$ cat src/rtl/yontem1.sv
// 64-bit unsigned adder built as a three-level carry-lookahead tree.
// The sum is combinational; a registered copy of the sum and carry-out is also provided.

module yontem1_lcu4 (
    input  logic [3:0] g_i,
    input  logic [3:0] p_i,
    input  logic       c_i,
    output logic [3:0] c_o,
    output logic       g_grp_o,
    output logic       p_grp_o
);
    // c_o[k] is the carry into position k; every carry is a flat sum of products.
    assign c_o[0] = c_i;
    assign c_o[1] = g_i[0] | (p_i[0] & c_i);
    assign c_o[2] = g_i[1] | (p_i[1] & g_i[0]) | (p_i[1] & p_i[0] & c_i);
    assign c_o[3] = g_i[2] | (p_i[2] & g_i[1]) | (p_i[2] & p_i[1] & g_i[0])
                  | (p_i[2] & p_i[1] & p_i[0] & c_i);

    assign g_grp_o = g_i[3] | (p_i[3] & g_i[2]) | (p_i[3] & p_i[2] & g_i[1])
                   | (p_i[3] & p_i[2] & p_i[1] & g_i[0]);
    assign p_grp_o = &p_i;
endmodule

module yontem1_group4 (
    input  logic [3:0] a_i,
    input  logic [3:0] b_i,
    input  logic       c_i,
    output logic [3:0] sum_o,
    output logic       g_grp_o,
    output logic       p_grp_o
);
    logic [3:0] g_w;
    logic [3:0] p_w;
    logic [3:0] c_w;

    assign g_w = a_i & b_i;
    assign p_w = a_i ^ b_i;

    yontem1_lcu4 u_lcu (
        .g_i     (g_w),
        .p_i     (p_w),
        .c_i     (c_i),
        .c_o     (c_w),
        .g_grp_o (g_grp_o),
        .p_grp_o (p_grp_o)
    );

    assign sum_o = p_w ^ c_w;
endmodule

module yontem1 #(
    parameter int WIDTH = 64,
    parameter int GROUP = 4
) (
    input  logic             clk_i,
    input  logic             rst_i,
    input  logic [WIDTH-1:0] num1_i,
    input  logic [WIDTH-1:0] num2_i,
    output logic [WIDTH-1:0] sum_o,
    output logic             carry_o,
    output logic [WIDTH-1:0] sum_q_o,
    output logic             carry_q_o
);
    localparam int NGRP = WIDTH / GROUP;
    localparam int NBLK = WIDTH / 16;

    logic [NGRP-1:0] grp_g;
    logic [NGRP-1:0] grp_p;
    logic [NGRP-1:0] grp_c;
    logic [NBLK-1:0] blk_g;
    logic [NBLK-1:0] blk_p;
    logic [NBLK:0]   blk_c;
    logic [WIDTH-1:0] sum_w;

    logic [WIDTH-1:0] sum_d, sum_q;
    logic             carry_d, carry_q;

    // Carry into block 'upto' expanded as a full sum of products over all lower blocks.
    function automatic logic lookahead_carry(
        input logic [NBLK-1:0] g,
        input logic [NBLK-1:0] p,
        input logic            cin,
        input int              upto
    );
        logic c;
        logic term;
        c = 1'b0;
        for (int k = 0; k < upto; k++) begin
            term = g[k];
            for (int m = k + 1; m < upto; m++) begin
                term = term & p[m];
            end
            c = c | term;
        end
        term = cin;
        for (int m = 0; m < upto; m++) begin
            term = term & p[m];
        end
        return c | term;
    endfunction

    genvar gi, bi, ci;

    generate
        for (gi = 0; gi < NGRP; gi++) begin : g_group
            yontem1_group4 u_group (
                .a_i     (num1_i[gi*GROUP +: GROUP]),
                .b_i     (num2_i[gi*GROUP +: GROUP]),
                .c_i     (grp_c[gi]),
                .sum_o   (sum_w[gi*GROUP +: GROUP]),
                .g_grp_o (grp_g[gi]),
                .p_grp_o (grp_p[gi])
            );
        end

        for (bi = 0; bi < NBLK; bi++) begin : g_block
            yontem1_lcu4 u_blk_lcu (
                .g_i     (grp_g[bi*4 +: 4]),
                .p_i     (grp_p[bi*4 +: 4]),
                .c_i     (blk_c[bi]),
                .c_o     (grp_c[bi*4 +: 4]),
                .g_grp_o (blk_g[bi]),
                .p_grp_o (blk_p[bi])
            );
        end

        assign blk_c[0] = 1'b0;
        for (ci = 1; ci <= NBLK; ci++) begin : g_top_carry
            assign blk_c[ci] = lookahead_carry(blk_g, blk_p, 1'b0, ci);
        end
    endgenerate

    assign sum_o   = sum_w;
    assign carry_o = blk_c[NBLK];

    assign sum_d   = sum_w;
    assign carry_d = blk_c[NBLK];

    always_ff @(posedge clk_i) begin
        if (rst_i) begin
            sum_q   <= '0;
            carry_q <= 1'b0;
        end else begin
            sum_q   <= sum_d;
            carry_q <= carry_d;
        end
    end

    assign sum_q_o   = sum_q;
    assign carry_q_o = carry_q;
endmodule

$ cat config.mk
export PLATFORM = asap7
export DESIGN_NAME = yontem1
export DESIGN_NICKNAME = d
export VERILOG_FILES = /design/src/rtl/yontem1.sv
export SDC_FILE = /design/constraint.sdc
export NUM_CORES = 1
export LEC_CHECK = 0
export ABC_CLOCK_PERIOD_IN_PS = 860
export BUFFER_PORTS_ARGS = -buffer_cell BUFx2_ASAP7_75t_R
export CAP_MARGIN = 20
export CORE_MARGIN = 1.5
export CORE_UTILIZATION = 35
export CORNER = WC
export CTS_BUF_LIST = BUFx8_ASAP7_75t_R
export CTS_CLUSTER_DIAMETER = 8
export CTS_CLUSTER_SIZE = 10
export DETAILED_ROUTE_END_ITERATION = 12
export PLACE_DENSITY = 0.7
export SKIP_LAST_GASP = 1
export SYNTH_ARGS = -nofsm -noshare
export SYNTH_HDL_FRONTEND = slang
export SYNTH_SLANG_ARGS = --single-unit
$ cat constraint.sdc
# times in ps, capacitances in fF
create_clock -name clk_i -period 860 [get_ports clk_i]
set_input_delay 129 -clock clk_i [delete_from_list [all_inputs] [get_ports clk_i]]
set_output_delay 129 -clock clk_i [all_outputs]
set_load 5 [all_outputs]
==> run summary, run 1 <==
### Setup path
* **cell with the largest stage delay on the worst path** AO221x2_ASAP7_75t_R
* **kind of critical path** input port to output pin
* **worst path arrival time** 715 ps
* **startpoint type of the worst setup path** input port
* **Largest stage delay, worst path** 62 ps
* **maximum net fanout on the critical path** 5
* **required time at the worst-slack endpoint** 731 ps
* **critical path's top delay family** compound AO/OA/AOI/OAI gates
* **count of buffer and inverter cells on the critical path** 3
* **endpoint kind of the worst setup timing path** output pin
* **sequence of cells on the critical path** BUFx2 > AND2x2 > FAx1 > INVx1 > MAJx2 > OA21x2 > OA21x2 > OA31x2 > AO21x2 > AO21x2 > AO221x2 > AO32x1 > OR2x2 > BUFx4f

### Die
* **DIE WIDTH** 18.0 µm
* **initial cell density of the core** 35.6%
* **die outline area** 326 µm²
* **top-level I/O count** 260
* **die height** 18.0 µm
* **num rows** 55
* **placeable core area** 223 µm²

### CTS
* **clock buffers created by TritonCTS** 9
* **Clock Sinks** 65
* **clk slew on worst S/H paths** 23 ps
* **Max H-tree Level** 3
* **number of buffers inserted by hold repair at cts** 0
* **CTS Root Cell** BUFx8_ASAP7_75t_R
* **TritonCTS clock tree** done
* **number of buffers on the longest clock path** 2

### Placement
* **PortBufs** 259
* **weighted congestion at the end of routability-driven global placement** 0.551
* **Detail Placement HPWL** 1740 µm

### Route
* **vias after detailed routing** 6096
* **post-route DRC violation count** 0
* **Pre-antenna DRT Iters** 3
* **drt initial violations** 83
* **Antenna Violating Nets Remaining** 0
* **routed via count divided by cell count** 5.96
* **wire length per cell after detailed routing** 1.93 µm
* **overall routed net length** 1980 µm

### Logic synthesis
* **area fraction of the dominant cell type after synthesis** 23.9%
* **Synth Instances** 638
* **dominant combinational cell family by area after synthesis** XOR/XNOR gates
* **Mapped Area** 79.3 µm²
* **share of async-settable or async-resettable flops after synthesis** 0%
* **dominant synthesized flop cell** DFFHQNx1_ASAP7_75t_R
* **count of distinct cell types in the synthesized netlist** 44
* **dominant cell type by area after synthesis** DFFHQNx1_ASAP7_75t_R
* **fraction of the mapped netlist area in adder cells** 11.3%
* **area share of xor/xnor cells in the synthesized design** 21.7%
* **compound-gate portion of the synthesized area** 14.2%
* **simple-gate portion of the synthesized area** 21.4%
* **cell types occupying the most area after synthesis** DFFHQNx1_ASAP7_75t_R 24%, XOR2x2_ASAP7_75t_R 16%, AND2x2_ASAP7_75t_R 10%
* **syn_area_per_cell** 0.124 µm²
* **Seq/Total Area, Yosys** 23.9%
* **syn_nets** 786
* **Synthesis Warnings** 1
* **flip-flop and latch count after synthesis** 65

### Cells and area
* **Layout fillers** 1195
* **Area growth, synth to finish** 31.0%
* **multi-input combinational cell area** 54.3 µm²
* **fraction of final layout cells sized beyond drive strength 1** 63.4%
* **area taken by flip-flops and latches** 19.0 µm²
* **Final nets** 1056
* **final antenna diode count** 0

### STA
* **final sum of negative setup slack** 0 ps
* **final-layout worst hold slack** 118 ps
* **Setup violations, final** 0
* **setup repair after global routing missed its margin** yes
* **crit share post-route** 98.2%
* **final critical delay including setup and external delays** 844 ps
* **hold violation count in the final report** 0
* **Rel. slew slack** 42.6%
* **Achievable Freq** 1.18 GHz
* **Worst Max-Slew Pin Slew** 184 ps
* **fin. max-slew vios** 0

### Power and ir drop
* **Pwr Density** 3150 mW/mm²
* **Max rail drop VDD** 850 µV
* **Leakage** 1150 nW

### Global route
* **residual overflow from global routing** 0
* **overall routing resource usage** 7.34%
* **largest net degree at the start of global routing** 33
* **first-pass GRT wire length** 3030 µm
* **number of global-route vias before repair** 6163

### Outcome
* **run status** complete, no violations

### Run
* **max-cap viol count** 0

### Worst hold path
* **worst hold path class** input port to flop

[sequential cells by signal (all words and copies together), names as in the netlist]
name / cells
sum_q_o: 64
carry_q_o: 1
[per-stage QoR]
stage	cells	total power, W	setup WS, ps	area (µm²)	utilization (%)
after floorplan	638	0.000216	0.676	79.3	-
after global placement	1003	0.000265	11.1	101	45.4
after detailed placement	1003	0.000266	7.02	101	45.4
after CTS	1019	0.000329	6.71	103	46.4
after global routing	1023	0.000339	-1.34	104	46.6
final	1023	0.000327	15.9	104	46.6
[final timing paths]
kind / start / end / slack [ps] / cells past startpoint
worst max-delay path: num1_i[0] / sum_o[31] / 16 / 14
worst min-delay path: num1_i[1] / sum_q_o[1] / 118 / 3
[layout by cell type, fill, tap and decap left out, types with 3 or more instances in the layout]
cell	n
AND2x2_ASAP7_75t_R	93
AND3x1_ASAP7_75t_R	14
AND4x1_ASAP7_75t_R	11
AND4x2_ASAP7_75t_R	3
AO21x1_ASAP7_75t_R	28
AO221x1_ASAP7_75t_R	4
AO22x1_ASAP7_75t_R	6
AO32x1_ASAP7_75t_R	4
AOI211x1_ASAP7_75t_R	6
AOI21x1_ASAP7_75t_R	5
BUFx2_ASAP7_75t_R	266
BUFx8_ASAP7_75t_R	11
DFFHQNx1_ASAP7_75t_R	65
FAx1_ASAP7_75t_R	18
INVx1_ASAP7_75t_R	117
INVx2_ASAP7_75t_R	4
MAJx2_ASAP7_75t_R	40
NAND2x1_ASAP7_75t_R	14
NOR2x1_ASAP7_75t_R	14
OA211x2_ASAP7_75t_R	10
OA21x2_ASAP7_75t_R	12
OAI21x1_ASAP7_75t_R	4
OR2x2_ASAP7_75t_R	18
OR3x1_ASAP7_75t_R	7
OR4x1_ASAP7_75t_R	5
XNOR2x2_ASAP7_75t_R	21
XOR2x1_ASAP7_75t_R	3
XOR2x2_ASAP7_75t_R	81
[cell families (layout without fill, tap and decap cells)]
kind of cell	Yosys count	after routing
fa+ha+maj	58	58
flops	65	65
buf+inv	129	404
xor+xnor	107	107
simple gates	186	186
compound gates	93	93
[metal layers]
metal	vias up	global-route usage (%)	wire length [µm]
M3	397	13.4	825
M7	-	0	0
M6	0	0	0
M4	146	5.49	324
M1	2541	-	-
M2	3010	13.7	668
M5	2	3.82	161
[cell usage after synthesis (all sizes together) (5+ instances only)]
cell type,count
OR3,7
INV,118
AND2,94
AOI211,6
DFFHQN,65
OA21,12
AND3,15
XOR2,84
OA211,10
AOI21,5
MAJ,40
FA,18
XNOR2,23
BUF,11
AO21,30
NAND2,14
OR4,5
NOR2,14
OR2,18
AND4,14
AO22,7
AO221,6
[final cells by class]
class,instances,area share [%]
clock buffer,11,1.85
clock inverter,5,0.337
inverter,118,4.98
multi-input combinational,444,52.3
sequential,65,18.3
tap,110,3.09
timing repair buffer,270,19.2
[power breakdown]
part           total (W)  internal [W]  leakage, nW  switching [W]
Sequential     0.0000873     0.0000847          187     0.00000247
Combinational   0.000176     0.0000779          926      0.0000969
Clock          0.0000636     0.0000354         41.3      0.0000281
Total           0.000327      0.000198         1150       0.000128
[tightest hold or removal path, stage by stage]
cell	delay, ps
BUFx2_ASAP7_75t_R	25
FAx1_ASAP7_75t_R	35
NOR2x1_ASAP7_75t_R	23
[timing repair]
action                                  CTS  global route
setup buffers                             0             4
endpoints found under the setup margin    0             2
resized for setup                         0             6
Power figures use the tool's default switching activity.
==> inputs of run 2 (changes only) <==
--- a/config.mk
+++ b/config.mk
@@ -7,8 +7,6 @@
 export LEC_CHECK = 0
 export ABC_CLOCK_PERIOD_IN_PS = 860
 export BUFFER_PORTS_ARGS = -buffer_cell BUFx2_ASAP7_75t_R
-export CAP_MARGIN = 20
-export CORE_MARGIN = 1.5
 export CORE_UTILIZATION = 35
 export CORNER = WC
 export CTS_BUF_LIST = BUFx8_ASAP7_75t_R
==> run 2 against run 1 <==
  * Design area fell by 0.14%
  * First-iteration DRC count rose by 1.2%
  * Hold slack got worse by 1.0 ps
  * Largest power group unchanged
  * Cell count did not move
  * Non-clock buffer count did not move
  * Wire length fell by 5.5%
  * Sequential share of layout area barely moved
  * Maximum frequency rose by 0.38%
  * Die area fell by 11%
  * Combinational power barely moved
==> run summary, run 2 (same netlist as run 1, synthesis figures left out) <==
### Outcome
* **run status** complete, no violations, unchanged

### STA
* **Rel. slew slack** 42.2%, was 42.6%
* **setup repair after global routing missed its margin** no, was yes
* **final sum of negative setup slack** 0 ps, unchanged
* **final-layout worst hold slack** 117 ps, was 118 ps
* **hold violation count in the final report** 0, unchanged
* **Setup violations, final** 0, unchanged
* **Achievable Freq** 1.19 GHz, was 1.18 GHz
* **final critical delay including setup and external delays** 841 ps, was 844 ps
* **Worst Max-Slew Pin Slew** 185 ps, was 184 ps
* **crit share post-route** 97.8%, was 98.2%
* **fin. max-slew vios** 0, unchanged

### Route
* **Antenna Violating Nets Remaining** 0, unchanged
* **routed via count divided by cell count** 6.10, was 5.96
* **post-route DRC violation count** 0, unchanged
* **wire length per cell after detailed routing** 1.83 µm, was 1.93 µm
* **overall routed net length** 1870 µm, was 1980 µm
* **length of routed wiring on M2** 645 µm, was 668 µm
* **uppermost layer routed** M5
* **Pre-antenna DRT Iters** 4, was 3
* **DR WL M3** 775 µm, was 825 µm
* **drt initial violations** 84, was 83
* **vias after detailed routing** 6244, was 6096
* **routed wire length on M4** 299 µm, was 324 µm

### Die
* **die outline area** 291 µm², was 326 µm²
* **top-level I/O count** 260, unchanged
* **num rows** 55, unchanged
* **placeable core area** 223 µm², unchanged
* **die height** 17.0 µm, was 18.0 µm
* **DIE WIDTH** 17.0 µm, was 18.0 µm
* **initial cell density of the core** 35.6%, unchanged

### Cells and area
* **fraction of final layout cells sized beyond drive strength 1** 63.2%, was 63.4%
* **most common cell after layout, fill and taps aside** BUFx2_ASAP7_75t_R, unchanged
* **final antenna diode count** 0, unchanged
* **number of cells in the finished layout apart from fillers** 1023, unchanged
* **most used cells in the layout excluding fill and tap cells** 266 x BUFx2_ASAP7_75t_R, 119 x INVx1_ASAP7_75t_R, 93 x AND2x2_ASAP7_75t_R, was 266 x BUFx2_ASAP7_75t_R, 117 x INVx1_ASAP7_75t_R, 93 x AND2x2_ASAP7_75t_R
* **max reg flops** 64, unchanged
* **Area growth, synth to finish** 30.8%, was 31.0%
* **Final nets** 1056, unchanged

### Placement
* **weighted congestion at the end of routability-driven global placement** 0.549, was 0.551
* **PortBufs** 259, unchanged
* **Detail Placement HPWL** 1630 µm, was 1740 µm
* **total instance count after detailed placement** 1005, was 1003

### CTS
* **number of buffers on the longest clock path** 2, unchanged
* **Max H-tree Level** 3, unchanged
* **number of buffers inserted by hold repair at cts** 0, unchanged
* **CTS Root Cell** BUFx8_ASAP7_75t_R, unchanged
* **Clock Sinks** 65, unchanged
* **clk slew on worst S/H paths** 23 ps, about the same
* **clock buffers created by TritonCTS** 9, unchanged
* **TritonCTS clock tree** done, unchanged

### Setup path
* **startpoint type of the worst setup path** input port, unchanged
* **sequence of cells on the critical path** BUFx2 > AND2x2 > FAx1 > INVx1 > MAJx2 > OA21x2 > OA21x2 > OA31x2 > AO21x2 > AO21x2 > AO221x2 > AO32x1 > OR2x2 > BUFx3, was BUFx2 > AND2x2 > FAx1 > INVx1 > MAJx2 > OA21x2 > OA21x2 > OA31x2 > AO21x2 > AO21x2 > AO221x2 > AO32x1 > OR2x2 > BUFx4f
* **required time at the worst-slack endpoint** 731 ps, about the same
* **endpoint kind of the worst setup timing path** output pin, unchanged
* **worst path arrival time** 712 ps, was 715 ps
* **maximum net fanout on the critical path** 5, unchanged
* **kind of critical path** input port to output pin, unchanged
* **cell with the largest stage delay on the worst path** AO221x2_ASAP7_75t_R, unchanged
* **Largest stage delay, worst path** 62 ps, about the same

### Power and ir drop
* **Pwr Density** 3120 mW/mm², was 3150 mW/mm²
* **Leakage** 1150 nW, about the same
* **Max rail drop VDD** 835 µV, was 850 µV
* **PnR Total Power** 0.000324 W, was 0.000327 W

### Global route
* **residual overflow from global routing** 0, unchanged
* **overall routing resource usage** 7.76%, was 7.34%
* **largest net degree at the start of global routing** 34, was 33
* **number of global-route vias before repair** 6237, was 6163
* **first-pass GRT wire length** 2880 µm, was 3030 µm

### Run
* **max-cap viol count** 0, unchanged

### Worst hold path
* **worst hold path class** input port to flop, unchanged

-- run 2: cell count changes in the layout (fill, tap and decap cells not counted) --
cell                before  now
BUFx3_ASAP7_75t_R        1    2
INVx1_ASAP7_75t_R      117  119
BUFx4f_ASAP7_75t_R       1    0
BUFx6f_ASAP7_75t_R       2    1
INVx4_ASAP7_75t_R        2    0
BUFx5_ASAP7_75t_R        0    1
-- run 2: layout make-up --
class / instances / area, µm²
clock inverters: 5 / 0.262
inverters: 118 / 5.18
well taps: 110 / 3.21
fillers: 1168 / 119
clock buffers: 11 / 1.92
multi-input cells: 444 / 54.3
repair buffers: 270 / 19.8
flip-flops and latches: 65 / 19.0
-- run 2: stage by stage --
stage               worst slack (ps)  utilization [%]  cell area [µm²]
global placement                17.2             45.4              101
detailed placement              14.4             45.4              101
floorplan                      0.676                -             79.3
finish                          19.0             46.5              104
CTS                             12.8             46.4              103
global route                  0.0685             46.5              104
-- run 2: where the power goes --
part	switching, W	internal (W)	total (W)	leakage [nW]
clock	0.0000262	0.0000348	0.0000610	39.1
sequential	0.00000248	0.0000847	0.0000874	187
combinational	0.0000966	0.0000777	0.000175	925
-- run 2: worst paths after layout --
kind	to	depth (start not counted)	slack [ps]	start
setup / recovery	sum_o[31]	14	19	num1_i[0]
hold / removal	sum_q_o[1]	3	117	num1_i[1]
-- run 2: critical path: cells and delay by family --
family	cells	cell delay, ps
adder cells (fa/ha/maj)	2	86
AND/OR/NAND/NOR	2	71
buffers and inverters	3	86
AO/OA/AOI/OAI	7	337
-- run 2: repair_timing --
action,CTS,global route
hold endpoints to repair,0,0
endpoints found under the setup margin,0,3
setup buffers,0,2
resized for setup,0,5
-- run 2: routing by layer --
metal,vias up,track usage (%)
M7,-,0
M6,0,0
M5,0,3.85
M4,128,5.45
M3,395,14.0
M2,3180,15.2
M1,2541,-
